File: config.mk
export PLATFORM = asap7
export DESIGN_NAME = bus_arb_ctrl
export DESIGN_NICKNAME = d
export VERILOG_FILES = /design/src/rtl/bus_arb_ctrl.sv
export SDC_FILE = /design/constraint.sdc
export NUM_CORES = 1
export LEC_CHECK = 0
export BUFFER_PORTS_ARGS = -buffer_cell BUFx4_ASAP7_75t_R
export CAP_MARGIN = 20
export CORE_ASPECT_RATIO = 1.1
export CORE_MARGIN = 1.5
export CORE_UTILIZATION = 55
export CORNER = BC
export DETAILED_ROUTE_END_ITERATION = 8
export PLACE_DENSITY = 0.85
export RECOVER_POWER = 50
export SLEW_MARGIN = 20
export SYNTH_ARGS = -nofsm -noshare
export SYNTH_HDL_FRONTEND = slang
export SYNTH_SLANG_ARGS = --single-unit
File: constraint.sdc
# times in ps, capacitances in fF
create_clock -name clk -period 410 [get_ports clk]
set_input_delay 41 -clock clk [delete_from_list [all_inputs] [get_ports clk]]
set_output_delay 41 -clock clk [all_outputs]
set_load 1 [all_outputs]
File: src/rtl/bus_arb_ctrl.sv
// bus_arb_ctrl: shares one external word bus between an instruction-fetch
// port and a load/store port. Load/store has fixed priority over fetch.
// Each access runs IDLE -> ACC -> DONE. A wait-state counter ends an
// access that never sees bus_rdy_, returns zero data and pulses bus_err.

module bus_arb_ctrl #(
    parameter int ADDR_W = 30,
    parameter int DATA_W = 32,
    parameter int TMO_W  = 4
) (
    input  logic              clk,
    input  logic              reset_,
    // fetch port
    input  logic              if_req_,
    input  logic [ADDR_W-1:0] if_addr,
    output logic [DATA_W-1:0] if_rd_data,
    output logic              if_busy,
    // load/store port
    input  logic              mem_as_,
    input  logic              mem_rw,
    input  logic [ADDR_W-1:0] mem_addr,
    input  logic [DATA_W-1:0] mem_wr_data,
    output logic [DATA_W-1:0] mem_rd_data,
    output logic              mem_busy,
    // external bus
    output logic              bus_as_,
    output logic              bus_rw,
    output logic [ADDR_W-1:0] bus_addr,
    output logic [DATA_W-1:0] bus_wr_data,
    input  logic [DATA_W-1:0] bus_rd_data,
    input  logic              bus_rdy_,
    output logic              bus_err
);

    typedef enum logic [1:0] {
        IDLE = 2'd0,
        ACC  = 2'd1,
        DONE = 2'd2
    } state_t;

    typedef enum logic [1:0] {
        OWN_NONE = 2'd0,
        OWN_IF   = 2'd1,
        OWN_MEM  = 2'd2
    } owner_t;

    // Counter value one below the all-ones limit: one more wait cycle here
    // means the limit is reached and the access is abandoned.
    localparam logic [TMO_W-1:0] TMO_LAST = {{(TMO_W-1){1'b1}}, 1'b0};

    state_t           state;
    owner_t           owner;
    logic [TMO_W-1:0] tmo_cnt;

    // Arbitration FSM together with the registered bus and read-data outputs.
    always_ff @(posedge clk or negedge reset_) begin
        if (!reset_) begin
            state       <= IDLE;
            owner       <= OWN_NONE;
            tmo_cnt     <= '0;
            bus_as_     <= 1'b1;
            bus_rw      <= 1'b1;
            bus_addr    <= '0;
            bus_wr_data <= '0;
            bus_err     <= 1'b0;
            if_rd_data  <= '0;
            mem_rd_data <= '0;
        end else begin
            bus_err <= 1'b0;
            case (state)
                IDLE: begin
                    if (!mem_as_) begin
                        bus_as_     <= 1'b0;
                        bus_rw      <= mem_rw;
                        bus_addr    <= mem_addr;
                        bus_wr_data <= mem_wr_data;
                        owner       <= OWN_MEM;
                        tmo_cnt     <= '0;
                        state       <= ACC;
                    end else if (!if_req_) begin
                        bus_as_  <= 1'b0;
                        bus_rw   <= 1'b1;
                        bus_addr <= if_addr;
                        owner    <= OWN_IF;
                        tmo_cnt  <= '0;
                        state    <= ACC;
                    end
                end

                ACC: begin
                    if (!bus_rdy_) begin
                        bus_as_ <= 1'b1;
                        state   <= DONE;
                        if (owner == OWN_MEM) begin
                            mem_rd_data <= bus_rw ? bus_rd_data : '0;
                        end else if (owner == OWN_IF) begin
                            if_rd_data <= bus_rw ? bus_rd_data : '0;
                        end
                    end else begin
                        tmo_cnt <= tmo_cnt + TMO_W'(1);
                        if (tmo_cnt == TMO_LAST) begin
                            bus_as_ <= 1'b1;
                            bus_err <= 1'b1;
                            state   <= DONE;
                            if (owner == OWN_MEM) begin
                                mem_rd_data <= '0;
                            end else if (owner == OWN_IF) begin
                                if_rd_data <= '0;
                            end
                        end
                    end
                end

                DONE: begin
                    owner <= OWN_NONE;
                    state <= IDLE;
                end

                default: begin
                    owner   <= OWN_NONE;
                    bus_as_ <= 1'b1;
                    state   <= IDLE;
                end
            endcase
        end
    end

    // A requester stalls until the DONE cycle of its own access.
    always_comb begin
        mem_busy = !mem_as_ && !((state == DONE) && (owner == OWN_MEM));
        if_busy  = !if_req_ && !((state == DONE) && (owner == OWN_IF));
    end

endmodule

## Word-level counts from Yosys, hierarchy flattened

Index checks and enable logic that the tools add are counted.

| storage, ports and cells | value |
|---|---|
| output and inout port bits | 131 |
| register bits | 137 |
| bits of input ports | 130 |
| logic and storage cells | 82 |

| operators by class | value |
|---|---|
| reductions and logical operators | 20 |
| muxes and demuxes | 34 |
| add/sub/neg operators | 1 |
| equal/unequal tests | 14 |
| bitwise operators | 3 |

Operator list:

| kind | number |
|---|---|
| two-way mux 32 bit | 11 |
| two-way mux 30 bit | 2 |
| two-way mux 4 bit | 3 |
| != test 2 bit (second input constant) | 6 |
| two-way mux 2 bit | 5 |
| two-way mux 1 bit | 9 |
| case mux 2 bit (2 select lines) | 2 |
| case mux 4 bit (2 select lines) | 1 |
| AND reduction 2 bit | 4 |
| != test 3 bit (second input constant) | 2 |
| AND reduction 3 bit | 2 |
| AND reduction 6 bit | 1 |
| nonzero test 2 bit | 3 |
| adder 4 x 1 -> 4 bit (second input constant) | 1 |
| equality test 2 x 1 -> 1 bit (second input constant) | 2 |
| equality test 2 bit (second input constant) | 2 |
| equality test 4 bit (second input constant) | 1 |
| logical AND 1 bit | 4 |
| logical NOT 1 bit | 4 |
| AND reduction 4 bit | 1 |
| NOT 1 bit | 3 |
| case mux 1 bit (3 select lines) | 1 |
| logical NOT 2 bit | 1 |
| != test 2 x 1 -> 1 bit (second input constant) | 1 |

## Longest topological paths before layout

Gate-level depths: netlist (run 1).

| depth | value |
|---|---|
| depth after elaboration | 5 |
| gate-level depth with buffers | 6 |
| gate-level depth less buffers | 4 |

## Least setup slack after synthesis (run 1)

Ideal clock, no wire load.

| timing | value |
|---|---|
| path type | reg-to-reg |
| start point | register state[1] |
| end point | register if_rd_data[10] |
| period minus slack after synthesis | 175.3 ps |
| required time | 394.7 ps |
| setup slack | 234.7 ps |
| data arrival time | 160.1 ps |
| buffers on the path | 2 |
| library setup time | 15.3 ps |
| cell stages (with the launch flop) | 7 |
| cells stage by stage | DFFASRHQNx1 BUFx6f INVx5 OR4x2 BUFx6f OR4x1 OAI21x1 |

| between the ends | value |
|---|---|
| word-level cells in the longest chain between the ends | 2 |

RTL lines:

| element | RTL line | RTL |
|---|---|---|
| start, declared | 51 | `state_t state;` |
| start signal, assigned | 58 | `state <= IDLE;` |
| start signal, assigned | 79 | `state <= ACC;` |
| start signal, assigned | 86 | `state <= ACC;` |
| equality test 2 x 1 -> 1 bit | 70 | `case (state)` |
| AND reduction 6 bit (no line) | -- |  |
| end signal, assigned | 97 | `if_rd_data <= bus_rw ? bus_rd_data : '0;` |
| end, declared | 16 | `output logic [DATA_W-1:0] if_rd_data,` |

No other way between the ends.
A chain may end at the register's enable or synchronous reset.

## Worst setup path after layout (run 1)

| timing | value |
|---|---|
| start point | register state[1] |
| end point | register if_rd_data[18] |

Same word-level chain as after synthesis.

==> results of run 1 <==
-- power groups by stage --
stage	clock network, uW	registers [uW]	logic (uW)
floorplan	0	1010	683
global placement	0	1050	1140
detailed placement	0	1060	1160
CTS	578	1050	1170
global route	594	1070	1220
finish	574	1050	1160
-- metrics by stage --
stage	instances	setup WS (ps)	power, uW	util	instance area (um2)
floorplan	850	235	1700	-	105
global placement	1168	152	2190	0.744	131
detailed placement	1169	150	2220	0.746	131
CTS	1234	143	2790	0.792	139
global route	1234	124	2880	0.792	139
finish	1234	131	2780	0.792	139
-- state kept, by name, indices dropped and copies added, names as in the netlist --
| signal | flops |
|---|---|
| bus_addr | 30 |
| bus_as_ | 1 |
| bus_err | 1 |
| bus_rw | 1 |
| bus_wr_data | 32 |
| if_rd_data | 32 |
| mem_rd_data | 32 |
| owner | 2 |
| state | 2 |
| tmo_cnt | 4 |
-- cell usage after synthesis --
master and instances:
DFFASRHQNx1 137, AND5x1 1, OR4x1 65, AOI21x1 33, OA21x2 1, TIEHIx1 1, INVx2 1, OR5x1 1
AND4x1 1, AND3x1 6, NAND2x1 33, OA211x2 31, BUFx6f 7, OR2x2 1, OA31x2 1, AO21x1 36
OAI21x1 67, BUFx4f 6, INVx1 199, OR3x1 5, INVx5 1, BUFx2 31, AO32x1 1, AND2x2 2
NOR2x1 36, BUFx3 5, NOR2x2 2, AOI22x1 1, OR4x2 2
-- kinds of logic (layout without fill, tap and decap cells) --
logic type,Yosys count,after routing,synth area share
buf+inv,250,532,0.134
other cells,1,137,0.000442
flops,137,137,0.524
simple gates,155,155,0.149
compound gates,171,171,0.192
-- worst max-delay path by stage --
stage                           endpoint  cells after the start
after floorplan           if_rd_data[10]                      6
after global placement    if_rd_data[27]                      4
after detailed placement  if_rd_data[23]                      4
after CTS                       mem_busy                      4
after global routing      if_rd_data[16]                      4
final                     if_rd_data[18]                      4
-- metal layers --
layer | vias to the layer above | GRT usage
M7 | - | 0
M6 | 0 | 0
M5 | 2 | 0.0478
M4 | 152 | 0.0598
M3 | 664 | 0.201
M2 | 4032 | 0.226
M1 | 2934 | -
-- layout by cell type, fill, tap and decap left out, types with 5 or more instances in the layout --
master       count
BUFx4          260
INVx1          199
DFFASRHQNx1    137
TIEHIx1        137
OAI21x1         67
OR4x1           65
NOR2x1          36
AO21x1          36
BUFx2           36
NAND2x1         33
AOI21x1         33
OA211x2         31
BUFx10          17
BUFx12           7
OR3x1            5
AND3x1           5
-- cell type report --
| cell class | count | area, um2 |
|---|---|---|
| well taps | 102 | 2.97 |
| clock inverters | 6 | 0.539 |
| tie cells | 137 | 5.99 |
| repair buffers | 299 | 29.6 |
| clock buffers | 26 | 5.25 |
| flip-flops and latches | 137 | 51.9 |
| inverters | 201 | 8.86 |
| multi-input cells | 326 | 33.8 |
| fillers | 877 | 36.6 |
-- tightest hold or removal path, cell delays in order --
cell     delay [ps]
BUFx4            19
OAI21x1          11
AOI21x1           7
==> flow_summary.ini, run 1 <==
[outcome]
status = finished with violations
violations = capacitance limit, slew limit

[critical_path]
crit_chain = INVx5 -> OR4x2 -> NOR2x2 -> OAI21x1
rr_worst_depth = 4
slowest_stage = NOR2x2
cp_max_fo = 33
arrival_ps = 329
path_buf_inv = 1
r2r_slack_ps = 131
worstReg2RegStart = state[1]
worst_setup_path_end_kind = flop
cp.required_ps = 461
critical-path-max-stage-delay_ps = 79
worstSetupStartpoint = state[1]
critPathTopFamily = simple AND/OR/NAND/NOR gates
path_class = reg -> reg
rr_endpoint = if_rd_data[18]
crit_path_start_kind = flop

[worst_hold_path]
whs_path_depth = 3
hold_path.class = in -> reg
worst_hold_path.endpoint = owner[1]
hold_start = if_req_

[place]
place_congestion = 0.585
dp_hpwl_mm = 1.80
port_buffers = 260

[power_and_ir_drop]
leakagePower_uw = 0.0658
power_density_nw_per_um2 = 20000
pwr-share-comb = 0.416
net-switching-power_uw = 926
clock_power_share = 0.206
switching_share = 0.333
ir_drop_v = 0.00579
pwr-share-seq = 0.378
p_int_uw = 1860

[clock_tree]
clk_latency_ps = 61
clkTransAtPathRegs_ps = 11
htree_levels = 4
cts_tree = done
cts_max_path_buffers = 2
cts.sinks = 137
cts_hold_buf = 33
post-cts-setup-buffers = 0
clock-root-buffer = BUFx4
tritoncts.num_buffers = 17
cts_resized = 0

[die]
die-height_um = 17.1
rows = 51
dieWidth_um = 15.8
die-area_um2 = 270
io_pins = 261
core-area_um2 = 175
start_util = 0.564

[synthesis]
synth.avg_cell_area_um2 = 0.139
ys_types = 29
ys_seq_area_frac = 0.524
synth.cell_area_um2 = 99.0
yosys_warnings = 1
synth_top_area_cell = DFFASRHQNx1
ys_seq_elements = 137
synth_top_area_share = 0.524
netlist_top_cells_area = DFFASRHQNx1 52%, INVx1 8.8%, OAI21x1 7.9%, OR4x1 6.7%, AOI21x1 3.9%
synthCells = 714

[timing]
fmax_mhz = 3590
maxSlewHeadroom = -0.208
finalSetupViolCount = 0
setup-tns-final_ps = 0
tightest_slew_ps = 387
rsz0062_at_grt = false
fin_hold_ws_ps = 6.98
post-route-period-util = 0.679
finalCriticalPeriod_ps = 279
hold_viol = 0
finClkSkew_ps = 3.48
slew_violations = 100

[finish]
final_net_count = 1249
diodes = 0
layout-drive-gt1-share = 0.330
synthToLayoutAreaGrowth_pct = 40.3

[drt]
drt_wl_total_mm = 2.40
drcViolationCount = 0
drt_iter0_drc = 290
num_vias = 7784
wl_m2_um = 766
firstDrtPassIters = 4
route.m3.wl_mm = 1.12
wire_per_inst_um = 1.95
ant_nets = 0
via_per_inst = 6.31
wl_m4_um = 348

[global_routing]
grt_start_max_net_pins = 100
grt_pass1_vias = 7318
grtUsageTotal = 0.108
grt_overflow = 0
grt_pass1_wl_mm = 3.71

[run]
cap_violations = 1
Power figures use the tool's default switching activity.
==> run 2: changes to the inputs <==
- CORE_UTILIZATION: 55 -> 52
- PLACE_DENSITY: 0.85 -> 0.81
- clock period: 410 -> 269 ps (I/O delays scaled with it)
==> flow_summary.ini, run 2 (synthesis results as in run 1) <==
[timing]
maxSlewHeadroom = 0.141
setup-tns-final_ps = 0
fmax_mhz = 3970
hold_viol = 0
finalSetupViolCount = 0
finClkSkew_ps = 3.24
post-route-period-util = 0.937
rsz0062_at_grt = false
finalCriticalPeriod_ps = 252
slew_violations = 0
tightest_slew_ps = 275

[clock_tree]
clk_latency_ps = 62
cts_tree = done
cts_resized = 0
clock-root-buffer = BUFx4
cts.sinks = 137
tritoncts.num_buffers = 17
clkTransAtPathRegs_ps = 11
post-cts-setup-buffers = 0
cts_max_path_buffers = 2
cts_hold_buf = 160
htree_levels = 4

[place]
port_buffers = 260
placedCellCount = 1181
dp_hpwl_mm = 1.83
place_congestion = 0.580

[critical_path]
cp_max_fo = 10
crit_path_start_kind = flop
critPathTopFamily = flip-flops
path_buf_inv = 2
path_class = reg -> out
worst_setup_path_end_kind = primary output
arrival_ps = 225
cp.required_ps = 242
critical-path-max-stage-delay_ps = 66
slowest_stage = DFFASRHQNx1
crit_chain = INVx1 -> OR4x1 -> AND2x2 -> BUFx4

[power_and_ir_drop]
switching_share = 0.346
power_density_nw_per_um2 = 28300
pwr-share-comb = 0.447
clock_power_share = 0.172
pwr-share-seq = 0.381
p_int_uw = 2730
leakagePower_uw = 0.0709
net-switching-power_uw = 1450
ir_drop_v = 0.00836

[die]
io_pins = 261
rows = 53
die-height_um = 17.5
dieWidth_um = 16.2
start_util = 0.527
die-area_um2 = 282
core-area_um2 = 188

[finish]
final_net_count = 1385
synthToLayoutAreaGrowth_pct = 49.3
layout-drive-gt1-share = 0.401
layout_commonest_cell = BUFx4
diodes = 0
largest_registers = bus_wr_data (32), if_rd_data (32), mem_rd_data (32)
final_cell_mix = 260 x BUFx4, 199 x INVx1, 167 x BUFx2
instances_no_fill = 1372

[global_routing]
grt_overflow = 0
grt_start_max_net_pins = 78
grt_pass1_wl_mm = 4.16
grt_pass1_vias = 8192
grtUsageTotal = 0.113

[drt]
via_per_inst = 6.22
wire_per_inst_um = 1.90
ant_nets = 0
firstDrtPassIters = 4
num_vias = 8530
drt_wl_total_mm = 2.60
drcViolationCount = 0
drt_iter0_drc = 144

[worst_hold_path]
hold_path.class = in -> reg

[run]
cap_violations = 0

[outcome]
status = finished clean
-- run 2: path summary, 6_finish.rpt --
path / cells past startpoint / slack (ps) / end / start
max in group asynchronous: 4 / 103 / bus_addr[23] / reset_
min in group asynchronous: 3 / 35 / if_rd_data[10] / reset_
worst max-delay path: 4 / 17 / mem_busy / state[0]
worst max register to register: 5 / 39 / mem_rd_data[29] / state[1]
worst min-delay path: 4 / 3 / owner[1] / if_req_
worst min register to register: 1 / 38 / if_rd_data[12] / if_rd_data[12]
-- run 2: stage by stage --
| step | total power (uW) | worst slack, ps | util | hold WS (ps) | area (um2) |
|---|---|---|---|---|---|
| 6_report | 4180 | 16.9 | 0.788 | 2.82 | 148 |
| 2_1_floorplan | 2590 | 93.7 | - | 1.11 | 105 |
| 3_5_place_dp | 3380 | 48.5 | 0.701 | 38.1 | 132 |
| 4_1_cts | 4180 | 15.6 | 0.788 | 1.46 | 148 |
| 5_1_grt | 4320 | 8.37 | 0.788 | 2.75 | 148 |
| 3_3_place_gp | 3350 | 48.8 | 0.701 | 37.9 | 132 |
-- run 2: power groups by stage --
| stage | clock network, uW | registers (uW) | logic [uW] |
|---|---|---|---|
| 2_1_floorplan | 0 | 1550 | 1040 |
| 3_3_place_gp | 0 | 1600 | 1750 |
| 3_5_place_dp | 0 | 1600 | 1780 |
| 4_1_cts | 721 | 1590 | 1870 |
| 5_1_grt | 745 | 1610 | 1960 |
| 6_report | 717 | 1590 | 1870 |
-- run 2: worst reg2reg max path: stages (launching register included) --
cell,delay [ps]
DFFASRHQNx1,71
INVx5,13
OR4x2,67
NOR2x2,21
BUFx6f,30
OAI21x1,20
-- run 2: layer usage --
layer,part of all wire,routed length (um),vias up,global-route usage
M4,0.13,350,175,0.0550
M5,0.061,158,0,0.0437
M1,-,-,3204,-
M2,0.31,798,4445,0.228
M6,0,0,0,0
M3,0.50,1300,706,0.231
M7,0,0,-,0
-- run 2: final cells by class --
type	instances	area [um2]
tap	106	3.09
tie	137	5.99
clock buffer	19	3.62
multi-input combinational	326	33.8
inverter	201	8.86
fill	867	39.9
clock inverter	11	0.904
sequential	137	51.9
timing repair buffer	435	39.7
==> run 3: changes to the inputs <==
==> constraint.sdc (replaced) <==
# times in ps, capacitances in fF
create_clock -name clk -period 269 [get_ports clk]
set_input_delay 13.45 -clock clk [delete_from_list [all_inputs] [get_ports clk]]
set_output_delay 13.45 -clock clk [all_outputs]
set_load 1 [all_outputs]
==> flow_summary.ini, run 3 (synthesis results as in run 1) <==
[power_and_ir_drop]
ir_drop_v = 0.00903
power_density_nw_per_um2 = 28800
leakagePower_uw = 0.0776
total_power_uw = 4560

[finish]
final_net_count = 1518
final_cell_mix = 299 x BUFx2, 261 x BUFx4, 199 x INVx1
instances_no_fill = 1507
diodes = 0
layout_commonest_cell = BUFx2
synthToLayoutAreaGrowth_pct = 59.8
largest_registers = bus_wr_data (32), if_rd_data (32), mem_rd_data (32)
layout-drive-gt1-share = 0.459

[place]
port_buffers = 260
placedCellCount = 1182
place_congestion = 0.573
dp_hpwl_mm = 1.81
pre_cts_slack_ps = 55.5

[global_routing]
grt_pass1_vias = 8595
grtUsageTotal = 0.122
grt_pass1_wl_mm = 4.42
grt_start_max_net_pins = 65
grt_overflow = 0

[die]
die-area_um2 = 282
io_pins = 261
start_util = 0.527
die-height_um = 17.5
core-area_um2 = 188
dieWidth_um = 16.2
rows = 53

[critical_path]
path_class = reg -> out
crit_path_start_kind = flop
cp_max_fo = 10
crit_chain = INVx1 -> OR4x1 -> AND2x2 -> BUFx4
worst_setup_path_end_kind = primary output
worstSetupStartpoint = state[0]
critical-path-max-stage-delay_ps = 65
arrival_ps = 225
slowest_stage = DFFASRHQNx1
cp.required_ps = 256
worstReg2RegStart = state[1]

[clock_tree]
tritoncts.num_buffers = 17
cts_resized = 0
cts.sinks = 137
clock-root-buffer = BUFx4
htree_levels = 4
clkTransAtPathRegs_ps = 12
clk_latency_ps = 61
cts_max_path_buffers = 2
cts_tree = done

[drt]
ant_nets = 0
firstDrtPassIters = 4
drcViolationCount = 0
num_vias = 9428
drt_iter0_drc = 276
wire_per_inst_um = 1.99
via_per_inst = 6.26
drt_wl_total_mm = 3.01

[outcome]
status = finished clean

[timing]
fin_hold_ws_ps = 2.13
tightest_slew_ps = 156
hold_viol = 0
rsz0062_at_grt = false
maxSlewHeadroom = 0.513
finalCriticalPeriod_ps = 238
fmax_mhz = 4200
setup-tns-final_ps = 0
setup_ws_ps = 30.7
post-route-period-util = 0.886
finalSetupViolCount = 0
slew_violations = 0
finClkSkew_ps = 3.68

[run]
cap_violations = 0

[worst_hold_path]
hold_start = bus_rdy_
hold_path.class = in -> reg
## run 3: changes by cell type in the layout (fill, tap and decap cells not counted)
| cell | delta |
|---|---|
| BUFx12 | +4 |
| INVx4 | +2 |
| BUFx2 | +132 |
| BUFx8 | -1 |
| BUFx3 | +3 |
| INVx5 | -1 |
| BUFx4 | +1 |
| INVx3 | -4 |
| BUFx6f | -1 |
## run 3: report_power, final
part,internal (uW),switching (uW)
Clock,481,323
Sequential,1270,327
Combinational,1250,900
Total,3010,1550
## run 3: what timing repair did
action | CTS | global route
endpoints found under the hold margin | 177 | 28
setup buffers | 0 | 0
hold buffers | 245 | 48
## run 3: final timing paths
check                                      end  slack, ps  depth (start not counted)
max in group asynchronous              bus_as_        167                          5
worst max-delay path                  mem_busy         31                          4
worst max register to register     bus_addr[8]         38                          8
min in group asynchronous          bus_addr[1]         20                          5
worst min-delay path                  state[1]          2                          4
worst min register to register  mem_rd_data[4]         38                          1
## run 3: layout make-up
cell class                      instances  area [um2]
Clock buffer                           24        4.52
Clock inverter                          8       0.685
Fill cell                             763        29.5
Inverter                              201        8.86
Multi-Input combinational cell        326        33.8
Sequential cell                       137        51.9
Tap cell                              106        3.09
Tie cell                              137        5.99
Timing Repair Buffer                  568        49.4
## run 3: critical path: cells and delay by family, from the launching register on
| kind | cells | cell delay (ps) |
|---|---|---|
| flip-flops | 1 | 65 |
| buffers and inverters | 2 | 51 |
| AND/OR/NAND/NOR | 2 | 45 |
## run 3: through the flow
stage | util | cell area (um2)
after floorplan | - | 105
after global placement | 0.701 | 132
after detailed placement | 0.702 | 132
after CTS | 0.825 | 155
after global routing | 0.843 | 158
final | 0.843 | 158
## run 3: metal layers
layer	vias up	global-route usage	wire (um)
M1	3472	-	-
M2	4979	0.238	866
M3	788	0.257	1570
M4	189	0.0548	380
M5	0	0.0469	185
M6	0	0	0
M7	-	0	0
